===== src/rtl/pc_sequencer_pkg.sv =====
// Shared types and constants for the PC sequencer slice.
// Holds the sequencer FSM state encoding and the instruction size.
package pc_sequencer_pkg;

   typedef enum logic [1:0] {
      BOOT  = 2'd0,
      RUN   = 2'd1,
      FLUSH = 2'd2
   } seq_state_e;

   localparam int INSTR_BYTES = 4;

endpackage


===== src/rtl/pc_sequencer_ras.sv =====
// return_addr_stack: circular return-address stack with registered flags.
// Ports: clk, reset, push/push_addr, pop, clear, top, empty, full.
module return_addr_stack #(
   parameter int XLEN      = 32,
   parameter int RAS_DEPTH = 4
) (
   input  logic            clk,
   input  logic            reset,
   input  logic            push,
   input  logic [XLEN-1:0] push_addr,
   input  logic            pop,
   input  logic            clear,
   output logic [XLEN-1:0] top,
   output logic            empty,
   output logic            full
);

   localparam int PW = $clog2(RAS_DEPTH);
   localparam int CW = PW + 1;
   localparam logic [CW-1:0] DEPTH_C = CW'(RAS_DEPTH);

   logic [XLEN-1:0] mem [RAS_DEPTH];
   logic [PW-1:0]   sp;
   logic [CW-1:0]   count;

   // sp points at the next free slot; when full, that slot holds the
   // oldest entry, so a push overwrites it and the stack stays circular.
   assign top = mem[sp - PW'(1)];

   always_ff @(posedge clk or posedge reset) begin
      if (reset) begin
         sp    <= '0;
         count <= '0;
         empty <= 1'b1;
         full  <= 1'b0;
      end else if (clear) begin
         count <= '0;
         empty <= 1'b1;
         full  <= 1'b0;
      end else if (push) begin
         sp    <= sp + PW'(1);
         if (count != DEPTH_C)
            count <= count + CW'(1);
         empty <= 1'b0;
         full  <= (count >= DEPTH_C - CW'(1));
      end else if (pop && count != '0) begin
         sp    <= sp - PW'(1);
         count <= count - CW'(1);
         empty <= (count == CW'(1));
         full  <= 1'b0;
      end
   end

   always_ff @(posedge clk) begin
      if (push && !clear)
         mem[sp] <= push_addr;
   end

endmodule


===== src/rtl/pc_sequencer.sv =====
// pc_sequencer: fetch-address generator with handshake, flush and RAS.
// Ports: clk, reset, stall, fetch_ready, redirect/call, ret, trap in;
//        instr_addr, fetch_valid, misaligned_fault, ras_empty/full out.
module pc_sequencer #(
   parameter int              XLEN         = 32,
   parameter logic [XLEN-1:0] RESET_VECTOR = '0,
   parameter int              RAS_DEPTH    = 4
) (
   input  logic            clk,
   input  logic            reset,
   input  logic            stall,
   input  logic            fetch_ready,
   input  logic            redirect_valid,
   input  logic [XLEN-1:0] redirect_target,
   input  logic            call,
   input  logic            ret_valid,
   input  logic [XLEN-1:0] ret_target,
   input  logic            trap_valid,
   input  logic [XLEN-1:0] trap_vector,
   output logic [XLEN-1:0] instr_addr,
   output logic            fetch_valid,
   output logic            misaligned_fault,
   output logic            ras_empty,
   output logic            ras_full
);

   import pc_sequencer_pkg::*;

   localparam logic [XLEN-1:0] STEP  = XLEN'(INSTR_BYTES);
   localparam logic [XLEN-1:0] ALIGN = ~XLEN'(INSTR_BYTES - 1);

   seq_state_e      state_q, state_d;
   logic [XLEN-1:0] pc_d;
   logic            fv_d;
   logic            fault_d;
   logic [XLEN-1:0] target;
   logic            hit;
   logic            pending;
   logic            done;
   logic            push;
   logic            pop;
   logic            clear;
   logic [XLEN-1:0] ras_top;

   assign pending = fetch_valid & ~fetch_ready;
   assign done    = fetch_valid & fetch_ready;

   always_ff @(posedge clk or posedge reset) begin
      if (reset) begin
         state_q          <= BOOT;
         instr_addr       <= RESET_VECTOR;
         fetch_valid      <= 1'b0;
         misaligned_fault <= 1'b0;
      end else begin
         state_q          <= state_d;
         instr_addr       <= pc_d;
         fetch_valid      <= fv_d;
         misaligned_fault <= fault_d;
      end
   end

   always_comb begin
      state_d = state_q;
      pc_d    = instr_addr;
      fv_d    = fetch_valid;
      fault_d = 1'b0;
      target  = '0;
      hit     = 1'b0;
      push    = 1'b0;
      pop     = 1'b0;
      clear   = 1'b0;
      unique case (state_q)
         BOOT: begin
            state_d = RUN;
            pc_d    = RESET_VECTOR;
            fv_d    = 1'b1;
         end
         RUN, FLUSH: begin
            if (trap_valid) begin
               hit    = 1'b1;
               target = trap_vector & ALIGN;
               clear  = 1'b1;
            end else if (redirect_valid) begin
               if (redirect_target[1:0] != 2'b00) begin
                  fault_d = 1'b1;
               end else begin
                  hit    = 1'b1;
                  target = redirect_target;
                  push   = call;
               end
            end else if (ret_valid) begin
               if (!ras_empty) begin
                  hit    = 1'b1;
                  target = ras_top;
                  pop    = 1'b1;
               end else if (ret_target[1:0] != 2'b00) begin
                  fault_d = 1'b1;
               end else begin
                  hit    = 1'b1;
                  target = ret_target;
               end
            end
            // A rejected target freezes the whole sequencer for this edge.
            if (fault_d) begin
               state_d = state_q;
            end else if (hit) begin
               pc_d = target;
               if (pending) begin
                  state_d = FLUSH;
                  fv_d    = 1'b0;
               end else begin
                  state_d = RUN;
                  fv_d    = ~stall;
               end
            end else if (!pending) begin
               state_d = RUN;
               fv_d    = ~stall;
               if (done)
                  pc_d = instr_addr + STEP;
            end
         end
         default: begin
            state_d = BOOT;
         end
      endcase
   end

   return_addr_stack #(
      .XLEN      (XLEN),
      .RAS_DEPTH (RAS_DEPTH)
   ) u_ras (
      .clk       (clk),
      .reset     (reset),
      .push      (push),
      .push_addr (instr_addr + STEP),
      .pop       (pop),
      .clear     (clear),
      .top       (ras_top),
      .empty     (ras_empty),
      .full      (ras_full)
   );

endmodule


===== config.mk =====
export PLATFORM = asap7
export DESIGN_NAME = pc_sequencer
export DESIGN_NICKNAME = d
export VERILOG_FILES = /design/src/rtl/pc_sequencer_pkg.sv /design/src/rtl/pc_sequencer_ras.sv /design/src/rtl/pc_sequencer.sv
export SDC_FILE = /design/constraint.sdc
export NUM_CORES = 1
export LEC_CHECK = 0
export ABC_AREA = 0
export BUFFER_PORTS_ARGS = -buffer_cell BUFx2_ASAP7_75t_R
export CORE_MARGIN = 2
export CORE_UTILIZATION = 50
export CORNER = BC
export CTS_CLUSTER_SIZE = 40
export DETAILED_ROUTE_END_ITERATION = 10
export GPL_TIMING_DRIVEN = 0
export PLACE_DENSITY = 0.77
export SETUP_SLACK_MARGIN = 30.0
export SLEW_MARGIN = 20
export SYNTH_ARGS = -nofsm -noshare
export SYNTH_HDL_FRONTEND = slang
export SYNTH_HIERARCHICAL = 1
export SYNTH_MINIMUM_KEEP_SIZE = 0
export SYNTH_SLANG_ARGS = --single-unit

===== constraint.sdc =====
# times in ps, capacitances in fF
create_clock -name clk -period 509 [get_ports clk]
set_input_delay 101.8 -clock clk [delete_from_list [all_inputs] [get_ports clk]]
set_output_delay 101.8 -clock clk [all_outputs]
set_load 5 [all_outputs]

Word-level counts from Yosys, hierarchy flattened
Memory sizes are Yosys's and may differ from the RTL's.
Index checks and enable logic that the tools add are counted.

word-level totals
  logic and storage cells = 105
  bits in writable memories = 128
  register bits = 43
  memories = 1
  bits of input ports = 104

operators by class
  add/sub/neg operators = 5
  equal/unequal tests = 8
  mux-type cells = 61
  bitwise logic cells = 5
  reduce and logical (&&, ||, !) cells = 16
  $lt $le $gt $ge = 1

memory list
  memory     depth  width  read ports  clocked after memory_dff  wr ports  line                    text
  u_ras.mem  4      32     1           0                         1         pc_sequencer_ras.sv:22  logic [XLEN-1:0] mem [RAS_DEPTH];

operator list
  kind                                                 count
  2-to-1 mux 32 bit                                    10
  case mux 32 bit (2 select lines)                     1
  2-to-1 mux 1 bit                                     38
  adder 32 x 3 -> 32 bit, second input constant        1
  2-to-1 mux 2 bit                                     6
  2-to-1 mux 3 bit                                     4
  inequality test 3 bit, second input constant         4
  nonzero test 2 bit                                   4
  AND reduction 2 bit                                  3
  nonzero test 3 bit                                   2
  case mux 2 bit (2 select lines)                      1
  AND reduction 4 bit                                  1
  adder 3 x 1 -> 3 bit, second input constant          1
  equality test 3 x 1 -> 1 bit, second input constant  1
  >= comparator 3 x 2 -> 1 bit, second input constant  1
  NOT 1 bit                                            3
  AND reduction 3 bit                                  1
  subtractor 3 x 1 -> 3 bit, second input constant     1
  adder 2 x 1 -> 2 bit, second input constant          1
  bitwise AND 1 bit                                    2
  equality test 2 x 1 -> 1 bit, second input constant  1
  equality test 2 bit, second input constant           1
  logical AND 1 bit                                    2
  zero test 2 bit                                      1
  5 further kinds                                      5

Longest topological paths before layout
Gate-level depths: netlist of the first run.

  word-level depth = 10
  gate-level depth with buffers = 12
  depth with buffers taken out = 8

Hierarchy
The synthesis of the first run kept the hierarchy.

by module, submodules not included
  module             times used  cells each  seq. area each (um2)  area an instance (um2)
  return_addr_stack  1           680         39.978                89.871
  pc_sequencer       1           368         13.647                48.595

Worst setup path after synthesis of the first run
Ideal clock, no wire load.

  kind = input-to-reg
  from = input port trap_valid
  to = memory u_ras.mem[3][22]
  data arrival time = 324.9 ps
  setup slack = 169.0 ps
  setup time = 15.1 ps
  stages = 12
  cell sequence = BUFx2 > INVx1 > AND2x2 > BUFx2 > AND3x1 > BUFx6f > INVx3 > OR4x1 > BUFx6f > BUFx12f > NAND2x1 > OA21x2

on the way
  elaborated cells on any way between the ends = 8
  classes of those cells = mux: 6; reduce/logical: 2

RTL lines
  element                                 line                    text
  from (decl)                             pc_sequencer.sv:18      input logic trap_valid,
  2-to-1 mux 1 bit                        pc_sequencer.sv:79      if (trap_valid) begin
  2-to-1 mux 1 bit                        pc_sequencer.sv:72      unique case (state_q)
  named net push                          pc_sequencer.sv:40      logic push;
  logical AND 1 bit                       pc_sequencer_ras.sv:55  if (push && !clear)
  2-to-1 mux 1 bit                        pc_sequencer_ras.sv:55
  2-to-1 mux 1 bit (not written as such)  pc_sequencer_ras.sv:56  mem[sp] <= push_addr;
  to (decl)                               pc_sequencer_ras.sv:22

The timed path passes the listed nets, and every way through them passes these cells.

Final worst setup path of the first run
  from = input port trap_valid
  to = memory u_ras.mem[3][30]

The elaborated chain is that of the path after synthesis.

==> results.txt, run 1 <==
Syn_area_per_cell: 0.1321 sq um
Status: completed
Ratio of final minimum period to clock period: 62.55%
WS Path Type: input pin to flop
Largest net degree at the start of global routing: 37
Static Leakage: 97.24 nW
Max cap viols: 0
Initial Util: 50.71%
CTS clk-pin slew, worst paths: 16 ps
Post-DRT Antenna Nets: 0
First-pass GRT wire length: 5562 um
I/O pins: 140
Total gr overflow: 0
Chip Height: 20.64 um
DR pass1 iterations: 4
Iter 0 DRT Violations: 346
# fillers: 1383
Most frequent cell after synthesis: AO21x1
Vias in the first global route: 9495
Final setup TNS: 0 ps
H-tree depth: 4
Fin crit period: 318.4 ps
CTS buffer count: 17
Total track usage: 10.37%
Syn Inst Count: 1048
Unrepaired setup endpoints after global routing: no
Vias: 10802
Routed vias/inst: 7.822
Simple-Gate Fraction of Synth Area: 19.06%
Measured slew at the worst slew-check pin: 64.23 ps
Crit start category: input pin
Share of cells above drive strength 1: 36.38%
Nature of the critical path endpoint: flop
CTS Sinks: 171
Root buffer cell: BUFx4
Largest family of logic cells by synthesized area: compound AO/OA/AOI/OAI gates
Post-route core utilization: 59.02%
Number of port buffers: 136
Post-CTS Hold Buffers: 0
CTS tree: done
Syn. warnings: 33
Fmax: 3141 MHz
Slew Viols, Final: 0
Hold Vio Cnt, Final: 0
Required time of the worst setup path: 561 ps
# rows: 61
Yosys top cell by area: DFFHQNx1
CP Max Fanout: 10
PwrDens: 17540 nW/um^2
DPL Wire Length: 2866 um
Synthesized flop and latch total: 171
Synth top area cells: DFFHQNx1, DFFASRHQNx1, AO21x1
CTS resizes: 0
Die area: 426.1 sq um
Share of the synthesized area in the top cell type: 26.96%
Routability cong.: 0.6195
Clock skew: 5.566 ps
DRT Wirelength: 3780 um
Worst-skew pair later-pin latency: 64 ps
Share of flip-flops with an asynchronous set or reset: 25.15%
Drt drc: 0
Setup Buffers After CTS: 0
WL/cell: 2.737 um
Post-synth cell types: 44
Clk buf depth: 2
HP Class: flop to flop
Area delta synth->final: 16.37%
Die Width: 20.64 um
Worst IR drop on VDD: 8.740 mV
XOR/XNOR Fraction of Synth Area: 3.159%
Synth Cell Area: 138.5 sq um
Slew margin rel.: 79.93%
Sequential cell area fraction in the yosys report: 38.73%
Adder-cell area share of the yosys netlist: 0%
Core ar.: 273.0 sq um
Final setup vio count: 0
Compound-Gate Fraction of Synth Area: 30.84%
# nets final: 1350
Synth cell count leaders: AO21x1, DFFHQNx1, NOR2x1, INVx1, NAND2x1
WP data arrival: 370 ps
Ys flop type: DFFHQNx1
ANT cells: 0
-- path summary, 6_finish.rpt --
kind	start	endpoint	slack, ps	depth (start not counted)
max	trap_valid	u_ras/mem[3][30]$_DFFE_PP_	191	12
min	instr_addr[30]$_DFFE_PP0P_	instr_addr[30]$_DFFE_PP0P_	44	1
max reg2reg	state_q[1]$_DFFE_PP0P_	u_ras/mem[3][30]$_DFFE_PP_	203	11
min reg2reg	instr_addr[30]$_DFFE_PP0P_	instr_addr[30]$_DFFE_PP0P_	44	1
max in group asynchronous	reset	instr_addr[4]$_DFFE_PP0P_	406	3
min in group asynchronous	reset	instr_addr[0]$_DFFE_PP0P_	52	2
-- power by group --
part           switching, mW  internal, mW
Sequential             0.168         0.818
Clock                  0.231         0.262
Combinational          0.696         0.652
-- critical path: stages --
cell and delay [ps]:
BUFx2 19, INVx1 31, AND2x2 25, BUFx2 30
AND3x1 28, BUFx6f 19, INVx3 10, OR4x1 29
BUFx6f 19, BUFx12f 18, NAND2x1 10, OA21x2 17
-- registers in the layout (all words and copies together), names as in the netlist --
signal,count
u_ras/empty,1
fetch_valid,1
instr_addr,32
u_ras/count,3
misaligned_fault,1
u_ras/mem,128
u_ras/full,1
state_q,2
u_ras/sp,2
-- layer usage --
| layer | global-route usage [%] | vias up | share of wire [%] | routed length, um |
|---|---|---|---|---|
| M1 | - | 3990 | - | - |
| M2 | 23.17 | 5794 | 34 | 1276 |
| M3 | 21.11 | 901 | 49 | 1840 |
| M4 | 3.883 | 115 | 14 | 535 |
| M5 | 2.321 | 2 | 3.4 | 128 |
| M6 | 0 | 0 | 0 | 0 |
| M7 | 0 | - | 0 | 0 |
-- kinds of logic after synthesis --
kind of cell / Yosys count
AOI/OAI and AO/OA: 393
xor gates and xnor gates: 27
buffers and inverters: 163
DFF: 171
other: 2
and+or+nand+nor: 292
-- cell usage in the layout (no fill, tap or decap), types with 8 or more instances in the layout --
cell type and instances:
AND3x1 8, BUFx2 193, OR4x1 11, AO222x2 14, BUFx6f 15, XNOR2x2 20
OR2x2 48, DFFASRHQNx1 43, NOR2x1 104, AO221x1 16, BUFx10 17, AO22x1 30
AO32x1 9, NAND2x1 74, AO21x1 167, INVx1 80, OA211x2 41, OR3x1 14
TIEHIx1 43, AOI21x1 8, AND2x2 13, OAI21x1 43, OA21x2 48, DFFHQNx1 128
-- stage by stage --
stage / total power, mW / setup slack, ps / cell area [sq um] / hold slack (ps) / std cells
floorplan: 2.095 / 169.0 / 140.3 / 41.30 / 1089
global placement: 2.324 / 135.1 / 153.7 / 42.90 / 1347
detailed placement: 2.334 / 132.8 / 153.7 / 43.63 / 1347
CTS: 2.818 / 200.2 / 160.7 / 43.88 / 1379
global route: 2.896 / 189.2 / 161.1 / 45.17 / 1381
finish: 2.826 / 190.6 / 161.1 / 44.04 / 1381
-- cell type report --
class / instances / area, sq um / share of cell area (%)
Buffer: 80 / 7.582 / 4.705
Clock buffer: 20 / 4.316 / 2.678
Clock inverter: 12 / 2.654 / 1.647
Inverter: 83 / 3.703 / 2.298
Multi-Input combinational cell: 712 / 73.47 / 45.59
Sequential cell: 171 / 53.63 / 33.28
Tap cell: 122 / 3.558 / 2.208
Tie cell: 43 / 1.881 / 1.167
Timing Repair Buffer: 138 / 10.35 / 6.424
Note: power is estimated with default switching activity, not from simulation.
==> run 2: changes to the inputs <==
- ABC_AREA: 0 -> 1
- PLACE_DENSITY: 0.77 -> 0.79
- clock period: 509 -> 275 ps (I/O delays scaled with it)
==> run 2 against run 1 <==
Against the previous run: die area up 14%; area after synthesis up 17%; clock skew down 0.44 ps; via count up 18%; largest power group unchanged; combinational power up 87%; synthesized cell count up 35%; count of clock-buffer cells in the layout up 7; register-to-register slack worse by 180 ps.
==> results.txt, run 2 <==
Routed M4 length: 535 um (unchanged)
Post-synth cell types: 29 (-34%)
CP Cell Sequence: XNOR2x2, NOR2x2, AND3x1, BUFx6f, INVx3, NOR2x2, NAND2x2, BUFx6f, BUFx6f, NOR2x1, AO21x1
Ys flop type: DFFHQNx1
Slowest CP cell: DFFASRHQNx1
Measured slew at the worst slew-check pin: 76.44 ps (+12.21 ps)
DRT M2 WL: 1467 um (+15%)
Initial Util: 50.80% (+0.086 points)
Total track usage: 10.57% (+0.20 points)
CTS clk-pin slew, worst paths: 16 ps (about the same)
CTS Sinks: 171 (unchanged)
Crit path largest cell delay: 46 ps (+14 ps)
PwrDens: 26720 nW/um^2 (+52%)
Slew Viols, Final: 0 (unchanged)
HP Class: input pin to async pin
Storage element area: 53.63 sq um (unchanged)
Syn Inst Count: 1411 (+35%)
Post-route core utilization: 59.98% (+0.96 points)
Synth Cell Area: 162.3 sq um (+17%)
Multi-input gate area: 93.78 sq um (+28%)
Buf/Inv on CP: 4 (-3)
# fillers: 1640 (+19%)
Placed Instances: 1719 (+28%)
DPL Wire Length: 3428 um (+20%)
Vias in the first global route: 11519 (+21%)
Slew margin rel.: 76.11% (-3.8 points)
Hold slack: 10.66 ps (-33.37 ps)
Non-Filler Instances: 1796 (+30%)
CP top delay family: simple AND/OR/NAND/NOR gates
CP Max Fanout: 10 (unchanged)
Commonest non-fill, non-tap cell in the layout: NOR2x1
Max cap viols: 0 (unchanged)
WS Path Type: flop to flop
Max FFs per register: 128 (unchanged)
CTS tree: done
Share of the synthesized area in the top cell type: 23.00% (-4.0 points)
Worst-skew pair later-pin latency: 64 ps (about the same)
Total gr overflow: 0 (unchanged)
ANT cells: 0 (unchanged)
Clk buf depth: 2 (unchanged)
Worst IR drop on VDD: 7.047 mV (-19%)
Clock skew: 5.124 ps (-0.4416 ps)
Fin crit period: 248.5 ps
Routed vias/inst: 7.107 (-9.1%)
Ratio of final minimum period to clock period: 90.35%
DR pass1 iterations: 4 (unchanged)
Most frequent cell after synthesis: NOR2x1
Largest net degree at the start of global routing: 37 (unchanged)
Root buffer cell: BUFx4
Most common cell on crit path: BUFx6f
I/O pins: 140 (unchanged)
Post-DRT Antenna Nets: 0 (unchanged)
Commonest cells after routing, fill and taps aside: NOR2x1, INVx1, BUFx2
WP data arrival: 302 ps (-68 ps)
Number of port buffers: 135 (-0.74%)
Status: completed
Core ar.: 319.5 sq um (+17%)
Static Leakage: 122.9 nW (+26%)
Synthesized flop and latch total: 171 (unchanged)
WL M3: 2225 um (+21%)
Die area: 484.7 sq um (+14%)
Sequential cell area fraction in the yosys report: 33.04% (-5.7 points)
WL/cell: 2.443 um (-11%)
Vias: 12765 (+18%)
Syn_area_per_cell: 0.1150 sq um (-13%)
Die Width: 22.02 um (+6.7%)
Routability cong.: 0.5819 (-6.1%)
Unrepaired setup endpoints after global routing: yes
Chip Height: 22.02 um (+6.7%)
Area delta synth->final: 18.07%
First-pass GRT wire length: 6377 um (+15%)
Iter 0 DRT Violations: 212 (-39%)
Syn. warnings: 33 (unchanged)
Synth cell count leaders: NOR2x1, INVx1, NAND2x1, AO21x1, DFFHQNx1
CTS buffer count: 17 (unchanged)
Hold Vio Cnt, Final: 0 (unchanged)
DRT Wirelength: 4387 um (+16%)
Synth top area cells: DFFHQNx1, NOR2x1, DFFASRHQNx1
Nature of the critical path endpoint: flop
Share of cells above drive strength 1: 25.06% (-11 points)
Share of flip-flops with an asynchronous set or reset: 25.15% (unchanged)
Crit start category: flop
Drt drc: 0 (unchanged)
Largest registers: u_ras/mem x128, instr_addr x32, u_ras/count x3
# nets final: 1755 (+30%)
Biggest register: u_ras/mem
Yosys top cell by area: DFFHQNx1
# rows: 66 (+8.2%)
Fmax: 4025 MHz
Required time of the worst setup path: 329 ps (-232 ps)
H-tree depth: 4 (unchanged)
Final setup vio count: 0 (unchanged)
## run 2: where the power goes
part	total (mW)	internal, mW	switching, mW
clock	1.01	0.634	0.375
sequential	1.59	1.37	0.216
combinational	2.53	0.974	1.55
total	5.12	2.98	2.14
## run 2: cell families after synthesis
family / share of synthesized area, %
flops: 33.04
other cells: 0.05390
buf+inv: 10.12
compound gates: 24.52
simple gates: 30.58
xor+xnor: 1.680
## run 2: tightest hold or removal path, delay by kind of cell
| kind | cells | cell delay [ps] |
|---|---|---|
| buffers and inverters | 3 | 42 |
## run 2: final cells by class
class,instances,area share [%]
sequential,171,27.99
tap,132,2.009
tie,43,0.9816
inverter,230,5.273
clock buffer,27,3.158
buffer,72,3.964
timing repair buffer,178,7.472
multi-input combinational,938,48.94
clock inverter,5,0.2131
## run 2: worst paths after layout
path / startpoint / endpoint / slack, ps / cells past startpoint
worst max-delay path: state_q[0]$_DFFE_PP0P_ / u_ras/mem[1][21]$_DFFE_PP_ / 27 / 11
worst min-delay path: reset / instr_addr[0]$_DFFE_PP0P_ / 11 / 3
worst max register to register: state_q[0]$_DFFE_PP0P_ / u_ras/mem[1][21]$_DFFE_PP_ / 27 / 11
worst min register to register: u_ras/mem[3][1]$_DFFE_PP_ / u_ras/mem[3][1]$_DFFE_PP_ / 44 / 2
max in group asynchronous: reset / instr_addr[28]$_DFFE_PP0P_ / 184 / 5
min in group clk: stall / fetch_valid$_DFFE_PP0P_ / 11 / 3
## run 2: layer usage
metal  vias to the layer above  global-route usage (%)  share of wire [%]
M1                        4877                       -                  -
M2                        6820                   22.14                 33
M3                         939                   22.81                 51
M4                         129                   3.509                 12
M5                           0                   2.577                3.6
M6                           0                       0                  0
M7                           -                       0                  0
## run 2: stage by stage
| step | TNS [ps] | setup WS [ps] | area, sq um | power (mW) |
|---|---|---|---|---|
| floorplan | 0 | 10.72 | 165.0 | 3.549 |
| global placement | -3562 | -32.06 | 178.7 | 3.940 |
| detailed placement | -3601 | -32.59 | 178.7 | 3.963 |
| CTS | 0 | 28.76 | 186.8 | 5.016 |
| global route | 0 | 21.20 | 191.6 | 5.249 |
| finish | 0 | 26.53 | 191.6 | 5.120 |
## run 2: repair_timing
action / CTS / global route
setup endpoints to repair: 167 / 156
cloned: 0 / 6
hold buffers: 1 / 0
resized for setup: 6 / 44
endpoints found under the hold margin: 6 / 0
pin swaps: 7 / 8
setup buffers: 14 / 22
